File: src/rtl/interrupt_pending_ctrl.sv
// Interrupt pending/enable controller: synchronizes raw sources, holds the pending and
// enable registers, and hands a frozen masked snapshot to the trap unit over a valid/ack handshake.

module interrupt_pending_lane #(
  parameter int SYNC_STAGES = 2
) (
  input  logic clk,
  input  logic reset_n,
  input  logic src,
  output logic lvl,
  output logic rise
);
  logic [SYNC_STAGES-1:0] sq;
  logic                   prev;

  always_ff @(posedge clk or negedge reset_n) begin
    if (!reset_n) begin
      sq   <= '0;
      prev <= 1'b0;
    end else begin
      sq   <= {sq[SYNC_STAGES-2:0], src};
      prev <= sq[SYNC_STAGES-1];
    end
  end

  assign lvl  = sq[SYNC_STAGES-1];
  assign rise = lvl & ~prev;
endmodule

module interrupt_pending_ctrl #(
  parameter int         SYNC_STAGES = 2,
  parameter logic [5:0] EDGE_MASK   = 6'b000000
) (
  input  logic        clk,
  input  logic        reset_n,
  input  logic [5:0]  irq_src,
  input  logic        global_ie,
  input  logic        csr_we,
  input  logic        csr_sel,
  input  logic [15:0] csr_wdata,
  output logic [15:0] csr_rdata,
  output logic        irq_valid,
  output logic [15:0] irq_signal,
  input  logic        ack,
  input  logic [5:0]  ack_code,
  output logic        ack_err
);
  localparam int NUM_SRC = 6;

  localparam logic [1:0] IDLE = 2'd0;
  localparam logic [1:0] REQ  = 2'd1;
  localparam logic [1:0] COOL = 2'd2;

  logic [1:0]         state;
  logic [NUM_SRC-1:0] pending, enable, pend_nx;
  logic [NUM_SRC-1:0] lvl, rise, code_hot;
  logic               hit;
  logic               unused_wdata;

  genvar g;
  generate
    for (g = 0; g < NUM_SRC; g++) begin : g_lane
      interrupt_pending_lane #(.SYNC_STAGES(SYNC_STAGES)) u_lane (
        .clk    (clk),
        .reset_n(reset_n),
        .src    (irq_src[g]),
        .lvl    (lvl[g]),
        .rise   (rise[g])
      );
      // source i is taken back as cause code 2i+1
      assign code_hot[g] = (ack_code == 6'(2*g+1));
    end
  endgenerate

  assign hit          = |(code_hot & irq_signal[NUM_SRC-1:0]);
  assign unused_wdata = ^csr_wdata[15:6];
  assign csr_rdata    = {10'b0, csr_sel ? enable : pending};

  // set beats clear; level bits simply mirror the synced source
  always_comb begin
    pend_nx = (csr_we && !csr_sel) ? csr_wdata[NUM_SRC-1:0] : pending;
    if (state == REQ && ack && hit)
      pend_nx = pend_nx & ~code_hot;
    pend_nx = pend_nx | rise;
    pend_nx = (pend_nx & EDGE_MASK) | (lvl & ~EDGE_MASK);
  end

  always_ff @(posedge clk or negedge reset_n) begin
    if (!reset_n) begin
      pending    <= '0;
      enable     <= '0;
      state      <= IDLE;
      irq_valid  <= 1'b0;
      irq_signal <= '0;
      ack_err    <= 1'b0;
    end else begin
      pending <= pend_nx;
      ack_err <= 1'b0;
      if (csr_we && csr_sel)
        enable <= csr_wdata[NUM_SRC-1:0];
      case (state)
        IDLE: if (global_ie && |(pending & enable)) begin
          irq_signal <= {10'b0, pending & enable};
          state      <= REQ;
          irq_valid  <= 1'b1;
        end
        REQ: if (ack) begin
          ack_err   <= !hit;
          state     <= COOL;
          irq_valid <= 1'b0;
        end else if (!global_ie) begin
          state     <= IDLE;
          irq_valid <= 1'b0;
        end
        COOL: state <= IDLE;
        default: begin
          state     <= IDLE;
          irq_valid <= 1'b0;
        end
      endcase
    end
  end
endmodule
File: config.mk
export PLATFORM = asap7
export DESIGN_NAME = interrupt_pending_ctrl
export DESIGN_NICKNAME = d
export VERILOG_FILES = /design/src/rtl/interrupt_pending_ctrl.sv
export SDC_FILE = /design/constraint.sdc
export NUM_CORES = 1
export LEC_CHECK = 0
export BUFFER_PORTS_ARGS = -buffer_cell BUFx2_ASAP7_75t_R
export CAP_MARGIN = 20
export CORE_MARGIN = 3
export CORE_UTILIZATION = 45
export CORNER = TC
export CTS_CLUSTER_SIZE = 30
export DETAILED_ROUTE_END_ITERATION = 8
export GPL_TIMING_DRIVEN = 1
export PLACE_DENSITY = 0.84
export SYNTH_ARGS = -nofsm -noshare
export SYNTH_HDL_FRONTEND = slang
export SYNTH_SLANG_ARGS = --single-unit
File: constraint.sdc
# times in ps, capacitances in fF
create_clock -name clk -period 206 [get_ports clk]
set_clock_uncertainty 10 [all_clocks]
set_input_delay 0 -clock clk [delete_from_list [all_inputs] [get_ports clk]]
set_output_delay 0 -clock clk [all_outputs]
set_load 1 [all_outputs]
==> results by group, run 1 <==
Floorplanning
  – Ports: 68
  – Total Die Area: approximately 170 um^2
  – Rows: 25
  – Initial Util: 0.472
  – CORE AREA: 47.0 um^2
  – Die H: 13.0 um
  – Die width: about 13 um

Cells and area
  – Final Cell Area: roughly 34 um^2
  – Diodes inserted: 0
  – Fillers: around 240
  – Non-filler instance count after layout: approximately 360
  – Storage element area: between 10 and 15 um^2
  – Area grow syn2layout: 53.1%
  – Nets: around 340
  – Fin util: 0.722
  – Share of cells above drive strength 1: 0.469
  – Multi-input gate area: around 6.2 um^2

Global routing
  – Gr busiest metal: M3
  – M3 Use GR: 0.0833
  – Vias in the first global route: ~1.7k
  – Total track usage: 0.0397
  – Grt total ovfl: 0
  – GRT M4 Usage: 0.0409
  – First-pass GRT wire length: ~830 um
  – Largest net degree at the start of global routing: 35
  – GR Layer Usage M2: 0.0592

Timing
  – Fmax achieved: 4.69 GHz
  – Final setup viols: 4
  – Period utilization: 1.03
  – Final Slew Violations: 0
  – Final setup slack of the worst path: -7.09 ps
  – RSZ-0062 raised after global routing: true
  – Min Tclk post-route: between 200 and 250 ps
  – Worst Max-Slew Pin Slew: roughly 150 ps
  – Count of final hold-check violations: 0
  – Slew margin rel.: 0.543

Drt
  – Drt initial violations: 36
  – Drt first pass iters: 2
  – Vias: about 1.7k
  – Drt wl/cell: 1.56 um
  – Drt drc: 0
  – Via/cell ratio: ~4.9
  – Final ANT Viol Nets: 0
  – Total detailed-routing wirelength: 554 um

Hold path
  – Hold WC Path Type: primary input to flip-flop

Logic synthesis
  – Xor-xnor portion of the synthesized cell area: 0
  – Number of synthesized register bits: 34
  – Top post-synthesis cells by area: DFFASRHQNx1 58%, BUFx2 7.2%, INVx1 6.5%, NAND2x1 5.9%, OA21x2 5.1%
  – Mapped Area: between 20 and 25 um^2
  – Asr flop ratio synth: 1.00
  – Post-synthesis compound-gate area fraction: 0.150
  – Main combinational cell family by area after synthesis: compound AO/OA/AOI/OAI gates
  – Simple-gate portion of the synthesized area: 0.128
  – Top FF cell, synth: DFFASRHQNx1
  – Post-synth top area cell: DFFASRHQNx1
  – Post-synthesis cell type count: 21
  – Synth Instances: around 150
  – Post-synthesis adder-cell area fraction: 0
  – Sequential area share after synthesis: 0.581
  – Syn avg cell area: approximately 0.15 um^2
  – Top cell type's share of synthesized area: 0.581
  – Synth Warn #: 1

Power
  – Worst VDD drop: roughly 3.3 mV
  – Switch share: 0.303
  – Comb power frac: 0.325
  – Clk pwr share: 0.261
  – Net Sw Power: 0.150 mW
  – Leak pwr: about 22 nW
  – Cell-internal power: approximately 0.35 mW
  – P per Cell Area: ~15000 nW/um^2
  – Reg power frac: 0.414
  – Pwr Total: 0.495 mW

Placement
  – Port bufs: 37
  – Placed cells: between 200 and 300
  – Pre-CTS setup slack: 0.813 ps
  – Area after DPL: roughly 28 um^2
  – GP Congestion: a little under 0.5
  – Hpwl dp: approximately 420 um

Critical path
  – Worst Path Max Fanout: 6
  – Req. time, crit path: ~230 ps
  – Critical path, cell by cell: OAI22x1, AO221x2, OA31x2, OR2x2
  – Critical Path Max Stage Delay: 70 ps
  – Worst path top cell family by delay: compound AO/OA/AOI/OAI gates
  – Arrival time worst endpoint: between 200 and 250 ps
  – Critical Path Sink Type: flip-flop
  – Slowest CP cell: DFFASRHQNx1
  – Crit path kind: flip-flop to flip-flop
  – Crit path buf inv count: 0
  – Crit start category: flip-flop

CTS
  – CTS sink count: 34
  – CTS tree: done
  – Clk buf depth: 2
  – Root Buffer: BUFx2
  – Num CTS Buffers: 5
  – Worst-Skew Late Latency: between 50 and 60 ps
  – Worst-path clk slew: 31 ps
  – H-tree levels: 2

Run status
  – Failing checks: setup timing
  – Outcome: finished with violations

Run
  – Max cap viols: 0
==> layout make-up <==
class,count,share of cell area
inverters,33,0.0425
tie cells,54,0.0696
clock buffers,8,0.0240
repair buffers,115,0.260
flip-flops and latches,34,0.380
well taps,50,0.0429
multi-input cells,61,0.181
==> routing by layer <==
layer / vias to the layer above / wire length (um) / share of wire
M5: 0 / 34 / 0.061
M4: 30 / 100 / 0.18
M2: 910 / 147 / 0.27
M6: 0 / 0 / 0
M7: - / 0 / 0
M3: 102 / 271 / 0.49
M1: 699 / - / -
==> tightest hold or removal path, stage by stage <==
cell   delay (ps)
BUFx2          15
BUFx2          17
BUFx2          17
BUFx2          17
BUFx2          17
==> placed cells by master, fill, tap and decap left out, types with 3 or more instances in the layout <==
| cell type | synthesis | routed |
|---|---|---|
| AND3x1 | 4 | 4 |
| AO21x1 | 3 | 3 |
| BUFx2 | 22 | 94 |
| BUFx3 | 0 | 26 |
| DFFASRHQNx1 | 34 | 34 |
| INVx1 | 33 | 33 |
| NAND2x1 | 15 | 15 |
| NOR2x1 | 3 | 3 |
| OA211x2 | 3 | 3 |
| OA21x2 | 11 | 11 |
| OAI21x1 | 6 | 6 |
| OR3x1 | 5 | 5 |
| TIEHIx1 | 1 | 34 |
| TIELOx1 | 1 | 20 |
==> sequential cells by signal (all words and copies together) (netlist names) <==
signal and flops:
pending 6, irq_valid 1, state 2, irq_signal 6, ack_err 1, g_lane.u_lane.sq 12, enable 6
==> through the flow <==
stage	setup TNS, ps	hold WS (ps)
after floorplan	-46.1	-31.2
final	-17.8	1.58
after CTS	-11.2	0.871
after global placement	0	-4.58
after global routing	-90.8	0.238
after detailed placement	0	-4.46
==> power groups by stage <==
stage	Clock, mW	Sequential, mW	Combinational, mW
2_1_floorplan	0	0.213	0.0778
3_3_place_gp	0	0.210	0.128
3_5_place_dp	0	0.211	0.130
4_1_cts	0.130	0.205	0.159
5_1_grt	0.138	0.207	0.172
6_report	0.129	0.205	0.161
==> path summary, 6_finish.rpt <==
kind,startpoint,end,slack (ps),cells past startpoint
setup / recovery,enable[3]$_DFFE_PN0P_,state[0]$_DFFE_PN0P_,-7,4
hold / removal,irq_src[0],g_lane[0].u_lane.sq[0]$_DFF_PN0_,2,5
setup reg to reg,enable[3]$_DFFE_PN0P_,state[0]$_DFFE_PN0P_,-7,4
hold reg to reg,g_lane[5].u_lane.sq[1]$_DFF_PN0_,pending[5]$_DFF_PN0_,33,1
max in group asynchronous,reset_n,state[0]$_DFFE_PN0P_,146,4
min in group asynchronous,reset_n,g_lane[1].u_lane.sq[0]$_DFF_PN0_,4,4
==> Yosys cell counts, types with 2 or more instances <==
| cell type | n |
|---|---|
| AND3x1 | 4 |
| AND2x2 | 2 |
| DFFASRHQNx1 | 34 |
| INVx1 | 33 |
| OR4x1 | 2 |
| OAI21x1 | 6 |
| NAND2x1 | 15 |
| AO22x1 | 2 |
| OR3x1 | 5 |
| BUFx2 | 22 |
| OA21x2 | 11 |
| OA211x2 | 3 |
| AO21x1 | 3 |
| NOR2x1 | 3 |
==> logic make-up after synthesis <==
logic type / Yosys count
AO/OA/AOI/OAI: 29
buffers and inverters: 55
flip-flops: 34
other: 2
AND/OR/NAND/NOR: 32
==> timing repair <==
| action | in CTS | in global routing |
|---|---|---|
| hold endpoints to repair | 52 | 3 |
| gates resized for setup | 3 | 4 |
| setup buffers | 8 | 0 |
| endpoints found under the setup margin | 7 | 13 |
| pin swaps | 1 | 3 |
| hold buffers | 54 | 3 |
Power figures use the tool's default switching activity.
==> run 2, diff against run 1 <==
Settings changed: BUFFER_PORTS_ARGS -buffer_cell BUFx2_ASAP7_75t_R to not set, CORE_UTILIZATION 45 to 55, DONT_BUFFER_PORTS set to 1, PLACE_DENSITY 0.84 to 0.82.
==> results by group, run 2 (synthesis results as in run 1) <==
Critical path
  – Worst r2r dst: state[0]$_DFFE_PN0P_
  – Crit path buf inv count: 1
  – Arrival time worst endpoint: about 250 ps
  – R2r worst-path depth: 4
  – Req. time, crit path: around 230 ps
  – Critical Path Max Stage Delay: between 70 and 80 ps
  – Worst R2R Setup Slack: -17 ps
  – Critical path, cell by cell: INVx1, AO221x2, OA31x2, OR2x2
  – Critical path endpoint: state[0]$_DFFE_PN0P_
  – R2R Path Start: enable[5]$_DFFE_PN0P_
  – Slowest CP cell: DFFASRHQNx1
  – Cell count along the critical path: 4
  – Crit start category: flip-flop
  – Crit path kind: flip-flop to flip-flop
  – Worst path top cell family by delay: compound AO/OA/AOI/OAI gates
  – Critical Path Sink Type: flip-flop
  – Crit. Startpoint: enable[5]$_DFFE_PN0P_
  – Worst Path Max Fanout: 6

Floorplanning
  – Total Die Area: between 150 and 200 um^2
  – Die width: ~12 um
  – Die H: 12.3 um
  – CORE AREA: 37.5 um^2
  – Initial Util: 0.591
  – Rows: 22
  – Ports: between 60 and 70

CTS
  – CTS sink count: 34
  – CTS tree: done
  – Worst-Skew Late Latency: about 55 ps
  – Num CTS Buffers: 5
  – Root Buffer: BUFx2
  – Worst-path clk slew: ~32 ps
  – Clk buf depth: 2
  – H-tree levels: 2

Global routing
  – Grt total ovfl: 0
  – GR Layer Usage M2: 0.0894
  – Largest net degree at the start of global routing: 35
  – GRT M4 Usage: 0.0481
  – Vias in the first global route: 1854
  – Gr busiest metal: M3
  – First-pass GRT wire length: between 1000 and 1500 um
  – M3 Use GR: 0.113
  – Total track usage: 0.0560

Run status
  – Outcome: finished with violations
  – Failing checks: hold timing, setup timing

Timing
  – Hold WS: -0.304 ps
  – Count of final hold-check violations: 1
  – Final setup viols: 8
  – Min Tclk post-route: 223 ps
  – Slew margin rel.: 0.555
  – Fmax achieved: around 4.5 GHz
  – Final setup slack of the worst path: -17.5 ps
  – RSZ-0062 raised after global routing: true
  – Final Slew Violations: 0
  – Worst Max-Slew Pin Slew: between 100 and 150 ps
  – Period utilization: 1.08

Run
  – Max cap viols: 0

Power
  – P per Cell Area: between 10000 and 15000 nW/um^2
  – Worst VDD drop: just over 5 mV
  – Leak pwr: approximately 21 nW

Cells and area
  – Fin util: 0.877
  – Area grow syn2layout: 48.4%
  – Non-filler instance count after layout: between 300 and 400
  – Share of cells above drive strength 1: 0.454
  – Most frequent cells in the layout: 94 x BUFx2, 34 x DFFASRHQNx1, 34 x TIEHIx1
  – Max FFs per register: 12
  – Diodes inserted: 0
  – Fillers: about 130
  – Nets: 328
  – Reg with most FFs: g_lane.u_lane.sq
  – Commonest non-fill, non-tap cell in the layout: BUFx2

Placement
  – GP Congestion: around 0.53
  – Placed cells: between 200 and 250
  – Port bufs: 0
  – Hpwl dp: about 400 um

Drt
  – Final ANT Viol Nets: 0
  – Drt wl/cell: between 2 and 2.5 um
  – Via/cell ratio: between 5 and 6
  – Drt drc: 0
  – Drt first pass iters: 4
  – Vias: ~1.9k
  – Total detailed-routing wirelength: ~740 um
  – Drt initial violations: 62

Hold path
  – Hold WC Path Type: primary input to flip-flop
==> run 2: where the power goes <==
part           leakage, nW  switching (mW)  internal [mW]  total [mW]
Combinational         14.1          0.0742         0.0799       0.154
Sequential            6.00          0.0160          0.189       0.205
Clock                0.989          0.0692         0.0633       0.133
Total                 21.1           0.159          0.333       0.492
==> run 2: layer usage <==
| metal | wire (um) | vias to the layer above |
|---|---|---|
| M7 | 1 | - |
| M6 | 0 | 2 |
| M5 | 57 | 6 |
| M4 | 150 | 45 |
| M3 | 345 | 215 |
| M2 | 181 | 965 |
| M1 | - | 679 |
==> run 2: worst register-to-register path: stages, from the launching register on <==
cell and delay (ps):
DFFASRHQNx1 71, INVx1 21, AO221x2 37, OA31x2 43
OR2x2 27
==> run 2: through the flow <==
stage                     hold slack [ps]  total power [mW]  TNS [ps]  cell area, um^2  worst slack (ps)
final                              -0.304             0.492     -48.3             32.9             -17.5
after CTS                           0.128             0.475     -9.68             32.5             -4.42
after floorplan                     -31.2             0.291     -46.1             24.5             -9.96
after detailed placement            -29.9             0.309         0             25.2             0.681
after global placement              -29.9             0.306         0             25.2              2.25
after global routing                0.191             0.507     -80.7             32.9             -21.5
==> run 2: cell type report <==
class | count | area (um^2) | share of cell area
clock inverters | 1 | 0.0875 | 0.00266
clock buffers | 7 | 0.744 | 0.0226
repair buffers | 105 | 7.89 | 0.240
tie cells | 54 | 2.36 | 0.0718
multi-input cells | 61 | 6.21 | 0.189
well taps | 44 | 1.28 | 0.0390
inverters | 33 | 1.44 | 0.0439
flip-flops and latches | 34 | 12.9 | 0.392
==> run 2: worst min path at each step <==
| stage | to | slack, ps | from | cells after the start |
|---|---|---|---|---|
| after floorplan | ack_err$_DFF_PN0_ | -31 | reset_n | 0 |
| after global placement | irq_signal[1]$_DFFE_PN0P_ | -30 | reset_n | 0 |
| after detailed placement | irq_signal[3]$_DFFE_PN0P_ | -30 | reset_n | 0 |
| after CTS | g_lane[1].u_lane.sq[0]$_DFF_PN0_ | 0.1 | irq_src[1] | 5 |
| after global routing | state[1]$_DFFE_PN0P_ | 0.2 | ack | 5 |
| final | state[1]$_DFFE_PN0P_ | -0.3 | ack | 5 |
==> run 2: timing repair <==
item	4_1_cts	5_1_grt
endpoints found under the setup margin	4	12
hold endpoints to repair	56	1
gates cloned	0	0
pin swaps	2	5
resized for setup	0	1
setup buffers	1	3
hold buffers	88	1
==> run 3, diff against run 2 <==
--- a/config.mk
+++ b/config.mk
@@ -8,5 +8,5 @@
 export CAP_MARGIN = 20
 export CORE_MARGIN = 3
-export CORE_UTILIZATION = 55
+export CORE_UTILIZATION = 66
 export CORNER = TC
 export CTS_CLUSTER_SIZE = 30
@@ -14,5 +14,5 @@
 export DONT_BUFFER_PORTS = 1
 export GPL_TIMING_DRIVEN = 1
-export PLACE_DENSITY = 0.82
+export PLACE_DENSITY = 0.91
 export SYNTH_ARGS = -nofsm -noshare
 export SYNTH_HDL_FRONTEND = slang
==> constraint.sdc (replaced) <==
# times in ps, capacitances in fF
create_clock -name clk -period 265 [get_ports clk]
set_clock_uncertainty 10 [all_clocks]
set_input_delay 53 -clock clk [delete_from_list [all_inputs] [get_ports clk]]
set_output_delay 53 -clock clk [all_outputs]
set_load 1 [all_outputs]
==> results by group, run 3 (synthesis results as in run 1) <==
Placement
  – Port bufs: 0
  – Pre-CTS setup slack: between 40 and 50 ps
  – Hpwl dp: between 400 and 500 um
  – GP Congestion: about 0.49

Timing
  – Count of final hold-check violations: 0
  – Min Tclk post-route: about 250 ps
  – Worst Max-Slew Pin Slew: around 140 ps
  – Slew margin rel.: 0.556
  – Setup TNS: 0 ps
  – Final setup slack of the worst path: about 19 ps
  – Final setup viols: 0
  – RSZ-0062 raised after global routing: false
  – Period utilization: 0.930
  – Final Slew Violations: 0
  – Fmax achieved: between 4 and 5 GHz

Power
  – P per Cell Area: 12700 nW/um^2
  – Worst VDD drop: roughly 8.9 mV
  – Leak pwr: ~14 nW

Critical path
  – Arrival time worst endpoint: approximately 180 ps
  – Crit start category: flip-flop
  – Crit path kind: flip-flop to output port
  – Worst Path Max Fanout: 4
  – Worst R2R Setup Slack: 32 ps
  – Critical Path Sink Type: output port
  – Req. time, crit path: 202 ps

Drt
  – Total detailed-routing wirelength: 520 um
  – Vias: ~1.4k
  – Via/cell ratio: 5.61
  – Drt drc: 0
  – Drt first pass iters: 2
  – Drt wl/cell: a little over 2 um
  – Drt initial violations: 58
  – Final ANT Viol Nets: 0

CTS
  – Clk buf depth: 2
  – Root Buffer: BUFx2
  – Num CTS Buffers: 5
  – H-tree levels: 2
  – CTS tree: done
  – Worst-path clk slew: around 32 ps
  – Worst-Skew Late Latency: 52 ps
  – CTS sink count: 34
  – Post-CTS Setup Repair Bufs: 0

Run status
  – Outcome: complete, no violations

Cells and area
  – Max FFs per register: 12
  – Fin util: 0.856
  – Reg with most FFs: g_lane.u_lane.sq
  – Share of cells above drive strength 1: 0.236
  – Area grow syn2layout: 19.3%
  – Most frequent cells in the layout: 34 x DFFASRHQNx1, 34 x TIEHIx1, 33 x INVx1
  – Nets: approximately 250
  – Diodes inserted: 0

Floorplanning
  – Initial Util: 0.717
  – Die H: about 12 um
  – Die width: approximately 12 um
  – Ports: 68
  – CORE AREA: just over 30 um^2
  – Rows: 20
  – Total Die Area: between 100 and 150 um^2

Global routing
  – First-pass GRT wire length: 751 um
  – Largest net degree at the start of global routing: 35
  – Grt total ovfl: 0
  – Total track usage: 0.0448
  – Vias in the first global route: approximately 1.4k

Run
  – Max cap viols: 0

Hold path
  – Hold WC Path Type: primary input to flip-flop
## run 3: cell count changes in the layout (fill, tap and decap cells not counted)
cell     previous run  this run
NAND2x1            14        15
NAND2x2             1         0
BUFx3              16         0
BUFx2              94        27
## run 3: metrics by stage
stage	instances	power, mW	instance area (um^2)	hold WS [ps]
floorplan	204	0.226	24.5	21.8
global placement	222	0.227	24.0	23.1
detailed placement	222	0.230	24.0	23.0
CTS	249	0.334	26.2	1.52
global route	252	0.346	26.4	0.201
finish	252	0.335	26.4	2.21
## run 3: routing by layer
| metal | wire (um) | track usage |
|---|---|---|
| M2 | 124 | 0.0674 |
| M3 | 216 | 0.0774 |
| M4 | 131 | 0.0557 |
| M5 | 47 | 0.0255 |
| M6 | 0 | 0 |
| M7 | 0 | 0 |
## run 3: final timing paths
| kind | start | end | cells after the start |
|---|---|---|---|
| max reg2reg | enable[1]$_DFFE_PN0P_ | state[0]$_DFFE_PN0P_ | 4 |
| max | enable[1]$_DFFE_PN0P_ | csr_rdata[1] | 2 |
| min | csr_sel | enable[5]$_DFFE_PN0P_ | 2 |
| min in group asynchronous | reset_n | pending[4]$_DFF_PN0_ | 1 |
| min reg2reg | g_lane[5].u_lane.sq[1]$_DFF_PN0_ | pending[5]$_DFF_PN0_ | 1 |
| max in group asynchronous | reset_n | enable[0]$_DFFE_PN0P_ | 1 |
## run 3: power by group
part           switching (mW)  internal [mW]
registers              0.0166          0.147
logic                  0.0395         0.0311
clock network          0.0509         0.0492
total                   0.107          0.228
## run 3: final cells by class
| class | count | area (um^2) |
|---|---|---|
| tie | 54 | 2.36 |
| multi-input combinational | 61 | 6.15 |
| sequential | 34 | 12.9 |
| clock buffer | 7 | 0.744 |
| inverter | 33 | 1.44 |
| timing repair buffer | 22 | 1.60 |
| clock inverter | 1 | 0.0875 |
| tap | 40 | 1.17 |
| fill | 118 | 4.46 |
## run 3: what timing repair did
action | 4_1_cts | 5_1_grt
endpoints found under the hold margin | 46 | 3
hold buffers | 19 | 3
resized for setup | 0 | 0
## run 3: worst max-delay path, stage by stage, from the launching register on
cell and delay, ps:
DFFASRHQNx1 82, NAND2x1 23, OA21x2 26
